This run uses the IHP SG13G2 PDK with a modified .lib file. The gates' delay, capacitance and power values were changed, so the results differ from those of the original IHP SG13G2. The other PDK files (.lef, .gds, wire RC) are unchanged.

<file path="config.mk">
export PLATFORM = ihp-sg13g2
export DESIGN_NAME = alu_8bit
export DESIGN_NICKNAME = d
export VERILOG_FILES = /design/src/rtl/alu_pkg.sv /design/src/rtl/alu_datapath.sv /design/src/rtl/alu_8bit.sv
export SDC_FILE = /design/constraint.sdc
export NUM_CORES = 1
export LEC_CHECK = 0
export BUFFER_PORTS_ARGS = -buffer_cell sg13g2_buf_2
export CAP_MARGIN = 20
export CORE_MARGIN = 30
export CORE_UTILIZATION = 50
export CTS_BUF_LIST = sg13g2_buf_8
export CTS_CLUSTER_DIAMETER = 50
export CTS_CLUSTER_SIZE = 7
export DETAILED_ROUTE_END_ITERATION = 10
export GPL_ROUTABILITY_DRIVEN = 0
export LIB_FILES = /design/modified/sg13g2_stdcell_typ_1p20V_25C.lib
export PLACE_DENSITY = 0.69
export SYNTH_ARGS = -nofsm -noshare
export SYNTH_HDL_FRONTEND = slang
export SYNTH_SLANG_ARGS = --single-unit
</file>
<file path="constraint.sdc">
create_clock -name clk -period 3.2 [get_ports clk]
set_input_delay 0 -clock clk [delete_from_list [all_inputs] [get_ports clk]]
set_output_delay 0 -clock clk [all_outputs]
set_load 0.01 [all_outputs]
</file>
<file path="src/rtl/alu_pkg.sv">
// rtl/alu_pkg.sv - opcode encodings and status flag vector for alu_8bit
package alu_pkg;

  localparam logic [4:0] OP_ADD  = 5'h00;
  localparam logic [4:0] OP_ADC  = 5'h01;
  localparam logic [4:0] OP_SUB  = 5'h02;
  localparam logic [4:0] OP_SBB  = 5'h03;
  localparam logic [4:0] OP_INC  = 5'h04;
  localparam logic [4:0] OP_DEC  = 5'h05;
  localparam logic [4:0] OP_AND  = 5'h06;
  localparam logic [4:0] OP_OR   = 5'h07;
  localparam logic [4:0] OP_XOR  = 5'h08;
  localparam logic [4:0] OP_NOT  = 5'h09;
  localparam logic [4:0] OP_NAND = 5'h0A;
  localparam logic [4:0] OP_NOR  = 5'h0B;
  localparam logic [4:0] OP_XNOR = 5'h0C;
  localparam logic [4:0] OP_SHL  = 5'h0D;
  localparam logic [4:0] OP_SHR  = 5'h0E;
  localparam logic [4:0] OP_ASR  = 5'h0F;
  localparam logic [4:0] OP_ROL  = 5'h10;
  localparam logic [4:0] OP_ROR  = 5'h11;
  localparam logic [4:0] OP_CMP  = 5'h12;
  localparam logic [4:0] OP_PASA = 5'h13;
  localparam logic [4:0] OP_PASB = 5'h14;
  localparam logic [4:0] OP_NEG  = 5'h15;

  typedef struct packed {
    logic carry;
    logic borrow;
    logic zero;
    logic negative;
    logic overflow;
  } alu_flags_t;

endpackage

</file>
<file path="src/rtl/alu_datapath.sv">
// rtl/alu_datapath.sv - combinational next-result and flag generation
module alu_datapath
  import alu_pkg::*;
(
  input  logic [4:0] opcode,
  input  logic [7:0] operand_a,
  input  logic [7:0] operand_b,
  input  logic       carry_in,
  input  logic       borrow_in,
  output logic [7:0] result,
  output alu_flags_t flags,
  output logic       result_write
);

  logic [7:0] x;
  logic [7:0] y;
  logic       cb;
  logic       is_add;
  logic       is_sub;
  logic [8:0] sum9;
  logic [8:0] diff9;
  logic [7:0] res;
  logic       c;
  logic       bo;
  logic       v;

  // All arithmetic ops share one adder and one subtractor; NEG is 0 - A.
  always_comb begin
    x      = operand_a;
    y      = 8'h00;
    cb     = 1'b0;
    is_add = 1'b0;
    is_sub = 1'b0;
    case (opcode)
      OP_ADD:  begin y = operand_b; is_add = 1'b1; end
      OP_ADC:  begin y = operand_b; cb = carry_in; is_add = 1'b1; end
      OP_SUB:  begin y = operand_b; is_sub = 1'b1; end
      OP_SBB:  begin y = operand_b; cb = borrow_in; is_sub = 1'b1; end
      OP_INC:  begin y = 8'h01; is_add = 1'b1; end
      OP_DEC:  begin y = 8'h01; is_sub = 1'b1; end
      OP_CMP:  begin y = operand_b; is_sub = 1'b1; end
      OP_NEG:  begin x = 8'h00; y = operand_a; is_sub = 1'b1; end
      default: ;
    endcase
  end

  assign sum9  = {1'b0, x} + {1'b0, y} + {8'h00, cb};
  assign diff9 = {1'b0, x} - {1'b0, y} - {8'h00, cb};

  always_comb begin
    res = 8'h00;
    c   = 1'b0;
    bo  = 1'b0;
    v   = 1'b0;
    if (is_add) begin
      res = sum9[7:0];
      c   = sum9[8];
      v   = (x[7] == y[7]) && (res[7] != x[7]);
    end else if (is_sub) begin
      res = diff9[7:0];
      bo  = diff9[8];
      v   = (x[7] != y[7]) && (res[7] != x[7]);
    end else begin
      case (opcode)
        OP_AND:  res = operand_a & operand_b;
        OP_OR:   res = operand_a | operand_b;
        OP_XOR:  res = operand_a ^ operand_b;
        OP_NOT:  res = ~operand_a;
        OP_NAND: res = ~(operand_a & operand_b);
        OP_NOR:  res = ~(operand_a | operand_b);
        OP_XNOR: res = ~(operand_a ^ operand_b);
        OP_SHL:  begin res = {operand_a[6:0], 1'b0};         c = operand_a[7]; end
        OP_SHR:  begin res = {1'b0, operand_a[7:1]};         c = operand_a[0]; end
        OP_ASR:  begin res = {operand_a[7], operand_a[7:1]}; c = operand_a[0]; end
        OP_ROL:  begin res = {operand_a[6:0], operand_a[7]}; c = operand_a[7]; end
        OP_ROR:  begin res = {operand_a[0], operand_a[7:1]}; c = operand_a[0]; end
        OP_PASA: res = operand_a;
        OP_PASB: res = operand_b;
        default: res = 8'h00;
      endcase
    end
  end

  assign result         = res;
  assign flags.carry    = c;
  assign flags.borrow   = bo;
  assign flags.zero     = (res == 8'h00);
  assign flags.negative = res[7];
  assign flags.overflow = v;
  assign result_write   = (opcode != OP_CMP);

endmodule

</file>
<file path="src/rtl/alu_8bit.sv">
// rtl/alu_8bit.sv - 8-bit ALU with edge-detected launch and registered outputs
module alu_8bit
  import alu_pkg::*;
(
  input  logic       clk,
  input  logic       rst,
  input  logic [4:0] opcode,
  input  logic [7:0] operand_A,
  input  logic [7:0] operand_B,
  input  logic       enable,
  input  logic       input_ready,
  input  logic       carry_in,
  input  logic       borrow_in,
  output logic [7:0] result_out,
  output logic       carry_out,
  output logic       borrow_out,
  output logic       zero,
  output logic       negative,
  output logic       overflow,
  output logic       result_ready
);

  logic       ir_q;
  logic       armed;
  logic       launch;
  logic [7:0] dp_result;
  alu_flags_t dp_flags;
  logic       dp_write;
  logic [7:0] result_q;
  alu_flags_t flags_q;

  alu_datapath u_datapath (
    .opcode       (opcode),
    .operand_a    (operand_A),
    .operand_b    (operand_B),
    .carry_in     (carry_in),
    .borrow_in    (borrow_in),
    .result       (dp_result),
    .flags        (dp_flags),
    .result_write (dp_write)
  );

  // armed blocks a launch from an input_ready level that was already high
  // across reset; it is set once input_ready has been seen low.
  assign launch = input_ready & ~ir_q & enable & armed;

  always_ff @(posedge clk) begin
    if (!rst) begin
      ir_q         <= 1'b0;
      armed        <= ~input_ready;
      result_q     <= 8'h00;
      flags_q      <= '0;
      result_ready <= 1'b0;
    end else begin
      ir_q         <= input_ready;
      result_ready <= launch;
      if (!input_ready) begin
        armed <= 1'b1;
      end
      if (launch) begin
        flags_q <= dp_flags;
        if (dp_write) begin
          result_q <= dp_result;
        end
      end
    end
  end

  assign result_out = result_q;
  assign carry_out  = flags_q.carry;
  assign borrow_out = flags_q.borrow;
  assign zero       = flags_q.zero;
  assign negative   = flags_q.negative;
  assign overflow   = flags_q.overflow;

endmodule

</file>
<file path="ihp-sg13g2_excerpts/config.mk">
# Excerpt of ihp-sg13g2/config.mk
# The design's config.mk overrides what is set with ?=.
export DONT_USE_CELLS += \
sg13g2_lgcp_1 \
sg13g2_sighold \
sg13g2_slgcp_1 \
sg13g2_dfrbp_2
export CORE_MARGIN ?= 17.5
export PLACE_DENSITY ?= 0.65
export MIN_ROUTING_LAYER    ?= Metal2
export MAX_ROUTING_LAYER    ?= Metal5
</file>
<file path="ihp-sg13g2_excerpts/tech.lef">
# Excerpt of ihp-sg13g2/lef/sg13g2_tech.lef
LAYER Metal1
  TYPE ROUTING ;
  DIRECTION HORIZONTAL ;
  PITCH 0.42 ;
  WIDTH 0.16 ;
END Metal1
LAYER Metal2
  TYPE ROUTING ;
  DIRECTION VERTICAL ;
  PITCH 0.48 ;
  WIDTH 0.20 ;
END Metal2
LAYER Metal3
  TYPE ROUTING ;
  DIRECTION HORIZONTAL ;
  PITCH 0.42 ;
  WIDTH 0.20 ;
END Metal3
LAYER Metal4
  TYPE ROUTING ;
  DIRECTION VERTICAL ;
  PITCH 0.48 ;
  WIDTH 0.20 ;
END Metal4
LAYER Metal5
  TYPE ROUTING ;
  DIRECTION HORIZONTAL ;
  PITCH 0.42 ;
  WIDTH 0.20 ;
END Metal5
# Excerpt of ihp-sg13g2/lef/sg13g2_stdcell.lef
SITE CoreSite
  CLASS CORE ;
  SIZE 0.48 BY 3.78 ;
END CoreSite
</file>
<file path="ihp-sg13g2_excerpts/setRC.tcl">
# Excerpt of ihp-sg13g2/setRC.tcl
# Resistance in kohm and capacitance in pF, per um of wire. Final timing uses extracted values instead.
set_layer_rc -layer Metal2 -resistance 2.53519E-03 -capacitance 1.69121E-04
set_layer_rc -layer Metal3 -resistance 1.54329E-03 -capacitance 1.82832E-04
set_layer_rc -layer Metal4 -resistance 6.31424E-04 -capacitance 1.66454E-04
set_layer_rc -layer Metal5 -resistance 6.84051E-04 -capacitance 8.57431E-05
set_wire_rc -signal -resistance 2.07259E-03 -capacitance 1.73072E-04
set_wire_rc -clock -resistance 2.48603E-03 -capacitance 1.44812E-04
</file>
<file path="ihp-sg13g2_excerpts/modified/cells.lib">
/* modified .lib: these are not the original PDK's values */
/* An excerpt, not the whole library; the values are the modified ones that the flow read. It holds,
   for a selection of cell families, the type with the most instances after synthesis. It also
   covers part of the worst setup path after synthesis. Delay tables are given for some arcs of that
   path, cut to the rows and columns near its slews and loads. Where several tables fit an arc's
   edges, the slowest sets its delay; tables that set no delay on this path are left out. Further
   tables are examples, with their first few index points only. Other cells, attributes and tables
   are omitted. */
/* /design/modified/sg13g2_stdcell_typ_1p20V_25C.lib (modified) */
library (sg13g2_stdcell_typ_1p20V_25C) {
  delay_model : table_lookup;
  capacitive_load_unit (1,pf);
  leakage_power_unit : "1pW";
  time_unit : "1ns";
  voltage_unit : "1V";
  nom_voltage : 1.2;
  power_lut_template (POWER_7x7ds1) {
    variable_1 : input_transition_time;
    variable_2 : total_output_net_capacitance;
  }
  lu_table_template (TIMING_DELAY_7x7ds1) {
    variable_1 : input_net_transition;
    variable_2 : total_output_net_capacitance;
  }
  power_lut_template (passive_POWER_7x1ds1) {
    variable_1 : input_transition_time;
  }
  cell (sg13g2_a21oi_1) {
    area : 9.072;
    cell_leakage_power : 84.713;
    pin (Y) {
      direction : "output";
      function : "!((A1*A2)+B1)";
    }
    pin (A1) {
      direction : "input";
      capacitance : 0.00406879;
    }
    pin (A2) {
      direction : "input";
      capacitance : 0.00411681;
    }
    pin (B1) {
      direction : "input";
      capacitance : 0.00388569;
    }
  }
  cell (sg13g2_a221oi_1) {
    area : 14.5152;
    pin (Y) {
      direction : "output";
      function : "!((A1*A2)+(B1*B2)+C1)";
      timing () {
        related_pin : "A2";
        timing_sense : negative_unate;
        timing_type : combinational;
        when : "(A1 * B1 * !B2 * !C1)";
        cell_rise (TIMING_DELAY_7x7ds1) {
          index_1 ("0.0186, 0.0966, 0.174");
          index_2 ("0.001, 0.0234, 0.039");
          values ( \
            "0.145904, 0.391483, 0.560276", \
            "0.183132, 0.430258, 0.599305", \
            "0.208423, 0.459063, 0.62838" \
          );
        }
      }
    }
    pin (A1) {
      direction : "input";
      capacitance : 0.00400484;
    }
    pin (A2) {
      direction : "input";
      capacitance : 0.00405333;
    }
    pin (B1) {
      direction : "input";
      capacitance : 0.00394812;
    }
    pin (B2) {
      direction : "input";
      capacitance : 0.0040778;
    }
    pin (C1) {
      direction : "input";
      capacitance : 0.00385547;
    }
  }
  cell (sg13g2_and2_1) {
    area : 9.072;
    cell_leakage_power : 170.636;
    pin (X) {
      direction : "output";
      function : "(A*B)";
    }
    pin (A) {
      direction : "input";
      capacitance : 0.00381384;
    }
    pin (B) {
      direction : "input";
      capacitance : 0.00380418;
    }
  }
  cell (sg13g2_and4_1) {
    area : 14.5152;
    pin (X) {
      direction : "output";
      function : "(A*B*C*D)";
      timing () {
        related_pin : "B";
        timing_sense : positive_unate;
        timing_type : combinational;
        cell_rise (TIMING_DELAY_7x7ds1) {
          index_1 ("0.174, 0.3294, 0.6408");
          index_2 ("0.001, 0.0234");
          values ( \
            "0.207644, 0.305348", \
            "0.24965, 0.350748", \
            "0.311456, 0.419405" \
          );
        }
      }
    }
    pin (A) {
      direction : "input";
      capacitance : 0.00355466;
    }
    pin (B) {
      direction : "input";
      capacitance : 0.00374369;
    }
    pin (C) {
      direction : "input";
      capacitance : 0.00373678;
    }
    pin (D) {
      direction : "input";
      capacitance : 0.00374872;
    }
  }
  cell (sg13g2_buf_1) {
    area : 7.2576;
    cell_leakage_power : 133.484;
    pin (X) {
      direction : "output";
      function : "A";
    }
    pin (A) {
      direction : "input";
      capacitance : 0.00228602;
    }
  }
  cell (sg13g2_buf_8) {
    area : 23.5872;
    pin (X) {
      direction : "output";
      function : "A";
      timing () {
        related_pin : "A";
        timing_sense : positive_unate;
        timing_type : combinational;
        cell_rise (TIMING_DELAY_7x7ds1) {
          index_1 ("0.0186, 0.0966");
          index_2 ("0.001, 0.1872");
          values ( \
            "0.0536356, 0.123563", \
            "0.0899314, 0.160987" \
          );
        }
      }
    }
    pin (A) {
      direction : "input";
      capacitance : 0.00865144;
    }
  }
  cell (sg13g2_dfrbpq_1) {
    area : 48.9888;
    cell_leakage_power : 336.941;
    pin (Q) {
      direction : "output";
      function : "IQ";
      timing () {
        related_pin : "CLK";
        timing_sense : non_unate;
        timing_type : rising_edge;
        cell_rise (TIMING_DELAY_7x7ds1) {
          index_1 ("0.0186, 0.0966");
          index_2 ("0.001, 0.0234, 0.039");
          values ( \
            "0.154749, 0.21934, 0.262223", \
            "0.191944, 0.257105, 0.300103" \
          );
        }
      }
    }
    pin (CLK) {
      direction : "input";
      capacitance : 0.00379446;
      internal_power () {
        rise_power (passive_POWER_7x1ds1) {
          index_1 ("0.0186, 0.0966");
          values ( \
            "0.0144713, 0.0139653" \
          );
        }
      }
    }
    pin (D) {
      direction : "input";
      capacitance : 0.00194488;
    }
    pin (RESET_B) {
      direction : "input";
      capacitance : 0.00696872;
    }
    ff (IQ,IQN) {
      clear : "RESET_B'";
      clocked_on : "CLK";
      next_state : "D";
    }
  }
  cell (sg13g2_inv_1) {
    area : 5.4432;
    cell_leakage_power : 35.2818;
    pin (Y) {
      direction : "output";
      function : "!(A)";
      timing () {
        related_pin : "A";
        timing_sense : negative_unate;
        timing_type : combinational;
        cell_rise (TIMING_DELAY_7x7ds1) {
          index_1 ("0.0186, 0.0966");
          index_2 ("0.001, 0.0234");
          values ( \
            "0.0283793, 0.117158", \
            "0.0549701, 0.175783" \
          );
        }
      }
    }
    pin (A) {
      direction : "input";
      capacitance : 0.00341227;
    }
  }
  cell (sg13g2_mux2_1) {
    area : 18.144;
    cell_leakage_power : 243.876;
    pin (X) {
      direction : "output";
      function : "(!S*A0)+(S*A1)";
      timing () {
        related_pin : "S";
        timing_sense : negative_unate;
        timing_type : combinational;
        when : "(A0 * !A1)";
        cell_fall (TIMING_DELAY_7x7ds1) {
          index_1 ("0.0186, 0.0966");
          index_2 ("0.001, 0.0234");
          values ( \
            "0.202366, 0.298839", \
            "0.251108, 0.347476" \
          );
        }
      }
    }
    pin (A0) {
      direction : "input";
      capacitance : 0.00414302;
    }
    pin (A1) {
      direction : "input";
      capacitance : 0.00429807;
    }
    pin (S) {
      direction : "input";
      capacitance : 0.00752496;
    }
  }
  cell (sg13g2_nand2_1) {
    area : 7.2576;
    cell_leakage_power : 60.9342;
    pin (Y) {
      direction : "output";
      function : "!(A*B)";
      internal_power () {
        related_pin : "B";
        rise_power (POWER_7x7ds1) {
          index_1 ("0.0186, 0.0966, 0.174");
          index_2 ("0.001, 0.0234, 0.039");
          values ( \
            "0.00218669, 0.00235208, 0.00232441", \
            "0.00201568, 0.00219948, 0.00220531", \
            "0.0021461, 0.00213035, 0.00217195" \
          );
        }
      }
    }
    pin (A) {
      direction : "input";
      capacitance : 0.00334768;
    }
    pin (B) {
      direction : "input";
      capacitance : 0.00345462;
    }
  }
  cell (sg13g2_nand2b_2) {
    area : 14.5152;
    pin (Y) {
      direction : "output";
      function : "!(!A_N*B)";
      timing () {
        related_pin : "B";
        timing_sense : negative_unate;
        timing_type : combinational;
        cell_fall (TIMING_DELAY_7x7ds1) {
          index_1 ("0.0186, 0.0966");
          index_2 ("0.001, 0.0468, 0.078");
          values ( \
            "0.0228221, 0.10715, 0.162529", \
            "0.0402952, 0.141412, 0.197416" \
          );
        }
      }
    }
    pin (A_N) {
      direction : "input";
      capacitance : 0.00255163;
    }
    pin (B) {
      direction : "input";
      capacitance : 0.00651417;
    }
  }
  cell (sg13g2_nor2_1) {
    area : 7.2576;
    cell_leakage_power : 76.2896;
    pin (Y) {
      direction : "output";
      function : "!(A+B)";
      timing () {
        related_pin : "A";
        timing_sense : negative_unate;
        timing_type : combinational;
        cell_rise (TIMING_DELAY_7x7ds1) {
          index_1 ("0.0186, 0.0966");
          index_2 ("0.001, 0.0234, 0.039");
          values ( \
            "0.0377531, 0.155625, 0.236426", \
            "0.0590495, 0.183636, 0.264709" \
          );
        }
      }
    }
    pin (A) {
      direction : "input";
      capacitance : 0.00304068;
    }
    pin (B) {
      direction : "input";
      capacitance : 0.00291906;
    }
  }
  cell (sg13g2_o21ai_1) {
    area : 9.072;
    cell_leakage_power : 108.91;
    pin (Y) {
      direction : "output";
      function : "!((A1+A2)*B1)";
      timing () {
        related_pin : "A1";
        timing_sense : negative_unate;
        timing_type : combinational;
        cell_rise (TIMING_DELAY_7x7ds1) {
          index_1 ("0.0186, 0.0966, 0.174");
          index_2 ("0.001, 0.0234");
          values ( \
            "0.0715204, 0.239281", \
            "0.102023, 0.273954", \
            "0.121856, 0.303629" \
          );
        }
      }
      internal_power () {
        related_pin : "B1";
        rise_power (POWER_7x7ds1) {
          index_1 ("0.0186, 0.0966");
          index_2 ("0.001, 0.0234");
          values ( \
            "0.00136365, 0.00177718", \
            "0.00124016, 0.00158713" \
          );
        }
      }
    }
    pin (A1) {
      direction : "input";
      capacitance : 0.00340527;
    }
    pin (A2) {
      direction : "input";
      capacitance : 0.00337401;
    }
    pin (B1) {
      direction : "input";
      capacitance : 0.00324173;
    }
  }
  cell (sg13g2_or2_1) {
    area : 9.072;
    cell_leakage_power : 82.7244;
    pin (X) {
      direction : "output";
      function : "(A+B)";
      timing () {
        related_pin : "A";
        timing_sense : positive_unate;
        timing_type : combinational;
        cell_rise (TIMING_DELAY_7x7ds1) {
          index_1 ("0.0186, 0.0966, 0.174");
          index_2 ("0.001, 0.0234, 0.039");
          values ( \
            "0.0648217, 0.140692, 0.19064", \
            "0.10756, 0.184032, 0.234041", \
            "0.135122, 0.212594, 0.262555" \
          );
        }
      }
    }
    pin (A) {
      direction : "input";
      capacitance : 0.00278969;
    }
    pin (B) {
      direction : "input";
      capacitance : 0.00259575;
    }
  }
  cell (sg13g2_tiehi) {
    area : 7.2576;
    cell_leakage_power : 35.4203;
    pin (L_HI) {
      direction : "output";
      function : "1";
    }
  }
  cell (sg13g2_xnor2_1) {
    area : 14.5152;
    cell_leakage_power : 142.18;
    pin (Y) {
      direction : "output";
      function : "!(A^B)";
      timing () {
        related_pin : "A";
        timing_sense : non_unate;
        timing_type : combinational;
        cell_rise (TIMING_DELAY_7x7ds1) {
          index_1 ("0.0186, 0.0966, 0.174");
          index_2 ("0.001, 0.0234");
          values ( \
            "0.0592917, 0.203192", \
            "0.0893122, 0.238255", \
            "0.107961, 0.26854" \
          );
        }
      }
    }
    pin (A) {
      direction : "input";
      capacitance : 0.00820781;
    }
    pin (B) {
      direction : "input";
      capacitance : 0.00742893;
    }
  }
}
</file>
(results with the modified .lib)
# [Yosys cells after proc, flatten, opt, wreduce, memory -nomap -nowiden]
# Index checks and enable logic that the tools add are counted.
# W data, S select, Z words.
[op_classes] n_addsub=4 n_eq_ne=27 mux=17 n_bitwise=12 reduce_logical=11
[ops] operator="$pmux W8 S14" n=1
[ops] operator="$eq A5 B4 Y1 const B" n=8
[ops] operator="$not A8 Y8" n=4
[ops] operator="$eq A5 B5 Y1 const B" n=6
[ops] operator="$mux W8" n=3
[ops] operator="$pmux W8 S3" n=1
[ops] operator="$eq A5 B3 Y1 const B" n=4
[ops] operator="$eq A5 B2 Y1 const B" n=2
[ops] operator="$mux W1" n=10
[ops] operator="$reduce_or A5 Y1" n=2
[ops] operator="$add A8 B8 Y9" n=1
[ops] operator="$add A9 B1 Y9" n=1
[ops] operator="$sub A8 B8 Y9" n=1
[ops] operator="$sub A9 B1 Y9" n=1
[ops] operator="$and A8 B8 Y8" n=1
[ops] operator="$logic_not A8 Y1" n=1
[ops] operator="$or A8 B8 Y8" n=1
[ops] operator="$xor A8 B8 Y8" n=1
[ops] operator="$reduce_or A3 Y1" n=2
[ops] operator="$eq A5 B1 Y1 const B" n=1
[ops] operator="$logic_not A5 Y1" n=1
[ops] operator="$ne A5 B5 Y1 const B" n=1
[ops] operator="$pmux W1 S2" n=2
[ops] operator="$reduce_or A2 Y1" n=2
[ops] operator="other kinds (7)" n=13
[word_totals] ff_bits=16 wordCells=80

# [Logic depth before layout (Yosys ltp)]
[depth] ltp_word=9 mapped_depth=14

# [By module]
# From an unflattened synthesis, not the netlist that was laid out.
[hier_totals] hier_cells=546 area_unflattened_um2=5901.1
[modules_own_cells] module="alu_datapath" instances=1 cells_per_inst=476 area_per_inst_um2=4507.6 seq_area_each_um2=0.0
[modules_own_cells] module="alu_8bit" instances=1 cells_per_inst=70 area_per_inst_um2=1393.5 seq_area_each_um2=783.8

# [Worst setup path after synthesis]
# Ideal clock, no wire load.
[synth_path] path_type="in2reg" start="input opcode[1]" end="register flags_q, in the netlist zero" t_arrival_ps=2088 path_slack_ps=994 stages=12 path_cell_list="buf_8 -> buf_4 -> nand2b_2 -> a21oi_2 -> a21oi_1 -> a221oi_1 -> and3_2 -> and2_1 -> mux2_1 -> a221oi_1 -> and4_1 -> a21o_1"
[synth_between] elab_chain_cells=8
[synth_lines] element="from (decl)" line="alu_8bit.sv:7" text="input logic [4:0] opcode,"
[synth_lines] element="$eq A5 B1 Y1, or another cell as far along" line="alu_datapath.sv:34" text="case (opcode)"
[synth_lines] element="$reduce_or A5 Y1 (no source line) or $reduce_or A2 Y1 (tied branches)"
[synth_lines] element="$pmux W8 S3" line="alu_datapath.sv:34"
[synth_lines] element="$sub A8 B8 Y9" line="alu_datapath.sv:48" text="assign diff9 = {1'b0, x} - {1'b0, y} - {8'h00, cb};"
[synth_lines] element="$sub A9 B1 Y9" line="alu_datapath.sv:48"
[synth_lines] element="$mux W8" line="alu_datapath.sv:59" text="end else if (is_sub) begin"
[synth_lines] element="$mux W8 (*)" line="alu_datapath.sv:55" text="if (is_add) begin"
[synth_lines] element="$logic_not A8 Y1 (*)" line="alu_datapath.sv:87" text="assign flags.zero = (res == 8'h00);"
[synth_lines] element="to (signal assigned)" line="alu_8bit.sv:61" text="flags_q <= dp_flags;"
[synth_lines] element="to (decl)" line="alu_8bit.sv:30" text="alu_flags_t flags_q;"
# Mark *: on every way between the ends. The rest lies on a longest branch, timed or not.
# A chain may end at the register's enable or synchronous reset.

# [Worst setup path after layout]
[layout_path] start="input opcode[2]" end="register flags_q, in the netlist zero"
# The elaborated chain is that of the path after synthesis.

# [Use of the excerpt's cells after synthesis]
[synth_cell_usage] lib_cell="o21ai_1" n=66 total_area_um2=598.8
[synth_cell_usage] lib_cell="nand2_1" n=53 total_area_um2=384.7
[synth_cell_usage] lib_cell="nor2_1" n=52 total_area_um2=377.4
[synth_cell_usage] lib_cell="a21oi_1" n=39 total_area_um2=353.8
[synth_cell_usage] lib_cell="buf_1" n=39 total_area_um2=283.0
[synth_cell_usage] lib_cell="a221oi_1" n=32 total_area_um2=464.5
[synth_cell_usage] lib_cell="inv_1" n=26 total_area_um2=141.5
[synth_cell_usage] lib_cell="dfrbpq_1" n=16 total_area_um2=783.8
[synth_cell_usage] lib_cell="and2_1" n=14 total_area_um2=127.0
[synth_cell_usage] lib_cell="xnor2_1" n=13 total_area_um2=188.7
[synth_cell_usage] lib_cell="mux2_1" n=7 total_area_um2=127.0
[synth_cell_usage] lib_cell="and4_1" n=7 total_area_um2=101.6
[synth_cell_usage] lib_cell="or2_1" n=7 total_area_um2=63.5
[synth_cell_usage] lib_cell="buf_8" n=3 total_area_um2=70.8
[synth_cell_usage] lib_cell="nand2b_2" n=1 total_area_um2=14.5
[synth_cell_usage] lib_cell="tiehi" n=1 total_area_um2=7.3
[synth_cell_usage] lib_cell="other types (24)" n=186 total_area_um2=1960.7
[synth_cell_usage] lib_cell="total" n=562 total_area_um2=6048.6

# [Slew, load and delay along the worst setup path after synthesis]
# Ideal clock, no wire load.
[synth_path_start] path_type="in2reg" port_arrival_ns=0.0000
[synth_arcs] lib_cell="buf_8" pins="A->X" edges="rise->rise" in_slew_ns=0.0000 load_cap_pF=0.0178 arc_delay_ns=0.0512
[synth_arcs] lib_cell="buf_4" pins="A->X" edges="rise->rise" in_slew_ns=0.0207 load_cap_pF=0.0371 arc_delay_ns=0.0974
[synth_arcs] lib_cell="nand2b_2" pins="B->Y" edges="rise->fall" in_slew_ns=0.0513 load_cap_pF=0.0172 arc_delay_ns=0.0625
[synth_arcs] lib_cell="a21oi_2" pins="A2->Y" edges="fall->rise" in_slew_ns=0.0563 load_cap_pF=0.0380 arc_delay_ns=0.2158
[synth_arcs] lib_cell="a21oi_1" pins="A2->Y" edges="rise->fall" in_slew_ns=0.2248 load_cap_pF=0.0106 arc_delay_ns=0.1893
[synth_arcs] lib_cell="a221oi_1" pins="A2->Y" edges="fall->rise" in_slew_ns=0.1274 load_cap_pF=0.0039 arc_delay_ns=0.2251
[synth_arcs] lib_cell="and3_2" pins="C->X" edges="rise->rise" in_slew_ns=0.1548 load_cap_pF=0.0197 arc_delay_ns=0.2404
[synth_arcs] lib_cell="and2_1" pins="A->X" edges="rise->rise" in_slew_ns=0.0770 load_cap_pF=0.0150 arc_delay_ns=0.1541
[synth_arcs] lib_cell="mux2_1" pins="S->X" edges="rise->fall" in_slew_ns=0.0851 load_cap_pF=0.0040 arc_delay_ns=0.2568
[synth_arcs] lib_cell="a221oi_1" pins="A2->Y" edges="fall->rise" in_slew_ns=0.0568 load_cap_pF=0.0080 arc_delay_ns=0.2409
[synth_arcs] lib_cell="and4_1" pins="B->X" edges="rise->rise" in_slew_ns=0.2079 load_cap_pF=0.0038 arc_delay_ns=0.2293
[synth_arcs] lib_cell="a21o_1" pins="A2->X" edges="rise->rise" in_slew_ns=0.0521 load_cap_pF=0.0019 arc_delay_ns=0.1253
[synth_capture] t_arrival_ns=2.0881 required_ns=3.0819 path_slack_ns=0.9938

(results with the modified .lib)
==> results.yml <==
outcome:
  status: "finished, final reports clean"
clock_tree:
  clk_latency_ns: 0.14
  cts_inserted_buffers: 5
  cts_tree: "done"
  hold_buffers: 0
  clockBufferDepth: 2
  post_cts_resized: 0
  cts.htree.levels: 2
  post-cts-setup-buffers: 0
  clock_sinks: 16
  clock_tree.root_cell: "buf_8"
  clk_pin_slew_worst_paths_ns: 0.03
grt:
  grtUsageTotal_pct: 7.76
  antenna_found_initial: 0
  grt_pass1_wl_um: 26500
  grt_pass1_vias: 4114
  grt_overflow: 0
  grt_max_degree: 9
routing:
  drtPass1Iterations: 7
  ant_nets: 0
  drc: 0
  via_count: 4497
  wl_um: 16700
  drt_iter0_drc: 418
  wl_metal3_um: 7460
  wl_metal4_um: 1570
  wire_per_inst_um: 27.3
  highest_layer: "Metal5"
  wirelength_metal2_um: 7650
  vias_per_cell: 7.36
sta:
  drv_fanout: 0
  period_share_pct: 83.3
  tightest_slew_ns: 0.559
  layout_min_cycle_time_ns: 2.67
  finClkSkew_ns: 0.00118
  slew_violations: 0
  fin_ws_ns: 0.533
  tns_ns: 0
  finalHoldViolations: 0
  max_clock_freq_mhz: 375
  rsz0062_at_grt: "false"
  setup_viol: 0
  relSlewSlack_pct: 77.7
synthesis:
  synth_seq_area_share_pct: 13.0
  synth-main-ff-cell: "dfrbpq_1"
  synth_area_leader_cell: "dfrbpq_1"
  syn_inst: 562
  synth.distinct_cells: 40
  syn_area_sq_mm: 0.00605
  ys_seq_elements: 16
  yosysWarnings: 1
  yosysTopAreaCellShare_pct: 13.0
  synth.avg_cell_area_sq_um: 10.8
  synthTopCellsByArea: "dfrbpq_1 13%, o21ai_1 9.9%, a221oi_1 7.7%"
floorplan:
  fp.dieH_um: 170
  core_area_sq_mm: 0.0120
  die_w_um: 170
  ios: 41
  die_area_sq_mm: 0.0289
  nWellTaps: 0
  num_rows: 29
  start_util_pct: 50.4
worst_hold_path:
  min-delay-start: "input_ready"
  min_path_type: "input port to flip-flop"
place:
  dp_hpwl_um: 13800
  pre_cts_ws_ns: 0.405
  port-buffer-count: 40
power:
  power.density_mw_per_mm2: 127
  ir_drop_uv: 1770
  leakage_uw: 0.244
critical_path:
  crit_arrival_ns: 2.69
  r2r_start: "ir_q"
  crit_fanout: 8
  cp_slowest_stage_delay_ns: 0.34
  crit_buf_inv: 2
  end_kind: "flip-flop"
  crit_chain: "buf_2 > buf_1 > nor2b_1 > and3_2 > a221oi_1 > a221oi_1 > and3_2 > and2_1 > mux2_1 > a221oi_1 > and4_1 > a21o_1"
  cpMostUsedCell: "a221oi_1"
  critPathLaunch: "opcode[2]"
  crit_family: "simple AND/OR/NAND/NOR gates"
  cpMaxStageDelayCell: "a221oi_1"
  crit_type: "input port to flip-flop"
  start_kind: "input port"
  cp.required_ns: 3.22
cells_and_area:
  final_cell_mix: "66 x o21ai_1, 53 x nand2_1, 52 x nor2_1"
  layout_commonest_cell: "o21ai_1"
  drive_gt1_share_pct: 10.5
  nFillCells: 778
  num_antenna_cells: 0
  syn_to_final_growth_pct: 6.63
  nets: 640
  final_util_pct: 53.8
job:
  maxCapViolations: 0
-- synth_stat cells, types with 3 or more instances --
| cell | count |
|---|---|
| a21o_1 | 5 |
| a21oi_1 | 39 |
| a21oi_2 | 4 |
| a221oi_1 | 32 |
| a22oi_1 | 17 |
| and2_1 | 14 |
| and3_1 | 3 |
| and4_1 | 7 |
| buf_1 | 39 |
| buf_2 | 9 |
| buf_4 | 6 |
| buf_8 | 3 |
| dfrbpq_1 | 16 |
| inv_1 | 26 |
| mux2_1 | 7 |
| nand2_1 | 53 |
| nand2b_1 | 12 |
| nand3_1 | 32 |
| nand3b_1 | 6 |
| nand4_1 | 21 |
| nor2_1 | 52 |
| nor2_2 | 3 |
| nor2b_1 | 8 |
| nor3_1 | 31 |
| nor3_2 | 3 |
| nor4_1 | 12 |
| o21ai_1 | 66 |
| or2_1 | 7 |
| or3_1 | 3 |
| xnor2_1 | 13 |
-- kinds of logic after synthesis --
logic type,after synthesis,synth area share [%]
AO/OA/AOI/OAI,163,28.5
multiplexers,8,2.43
buffers and inverters,85,11.2
flip-flops,16,13.0
other,1,0.120
XOR/XNOR,15,3.60
AND/OR/NAND/NOR,274,41.2
-- registers in the layout, summed over array words and instances, names as in the netlist --
signal,count
borrow_out,1
result_ready,1
ir_q,1
result_out,8
negative,1
carry_out,1
armed,1
overflow,1
zero,1
-- through the flow --
step / cells / total power, uW / hold WS (ns) / instance area (sq um)
finish: 611 / 816 / 0.0244 / 6450
global route: 611 / 853 / 0.0468 / 6450
CTS: 611 / 814 / 0.0146 / 6450
floorplan: 577 / 572 / 0.0706 / 6160
detailed placement: 606 / 636 / 0.163 / 6330
global placement: 606 / 632 / 0.156 / 6330
-- worst paths after layout --
path	endpoint	slack, ns	cells after the start
setup / recovery	zero	0.53	12
hold / removal	armed	0.02	2
setup reg to reg	result_out[3]	1.83	7
hold reg to reg	result_out[5]	0.30	2
-- layout make-up --
cell class              instances  area [sq um]  share of cell area [%]
multi-input cells             460          4580                    71.0
inverters                      28           156                    2.42
repair buffers                 86           697                    10.8
flip-flops and latches         16           784                    12.2
tie cells                      16           116                    1.80
clock buffers                   5           118                    1.83
-- layer usage --
layer   vias to the layer above  track usage (%)
Metal1                     2124                -
Metal2                     2049             19.5
Metal5                        -                0
Metal3                      322             12.2
Metal4                        2            0.187
-- report_power, final --
group	switching (uW)	internal, uW
registers	2.91	370
logic	177	88.6
clock network	65.5	112
-- worst register-to-register path, stage delays in order, from the launching register on --
cell	delay, ns
dfrbpq_1	0.16
inv_1	0.07
nand4_1	0.27
nor2_1	0.25
buf_1	0.21
nor2_1	0.06
a21oi_1	0.09
and2_1	0.14
No activity file was read; power rests on OpenSTA's default activity.
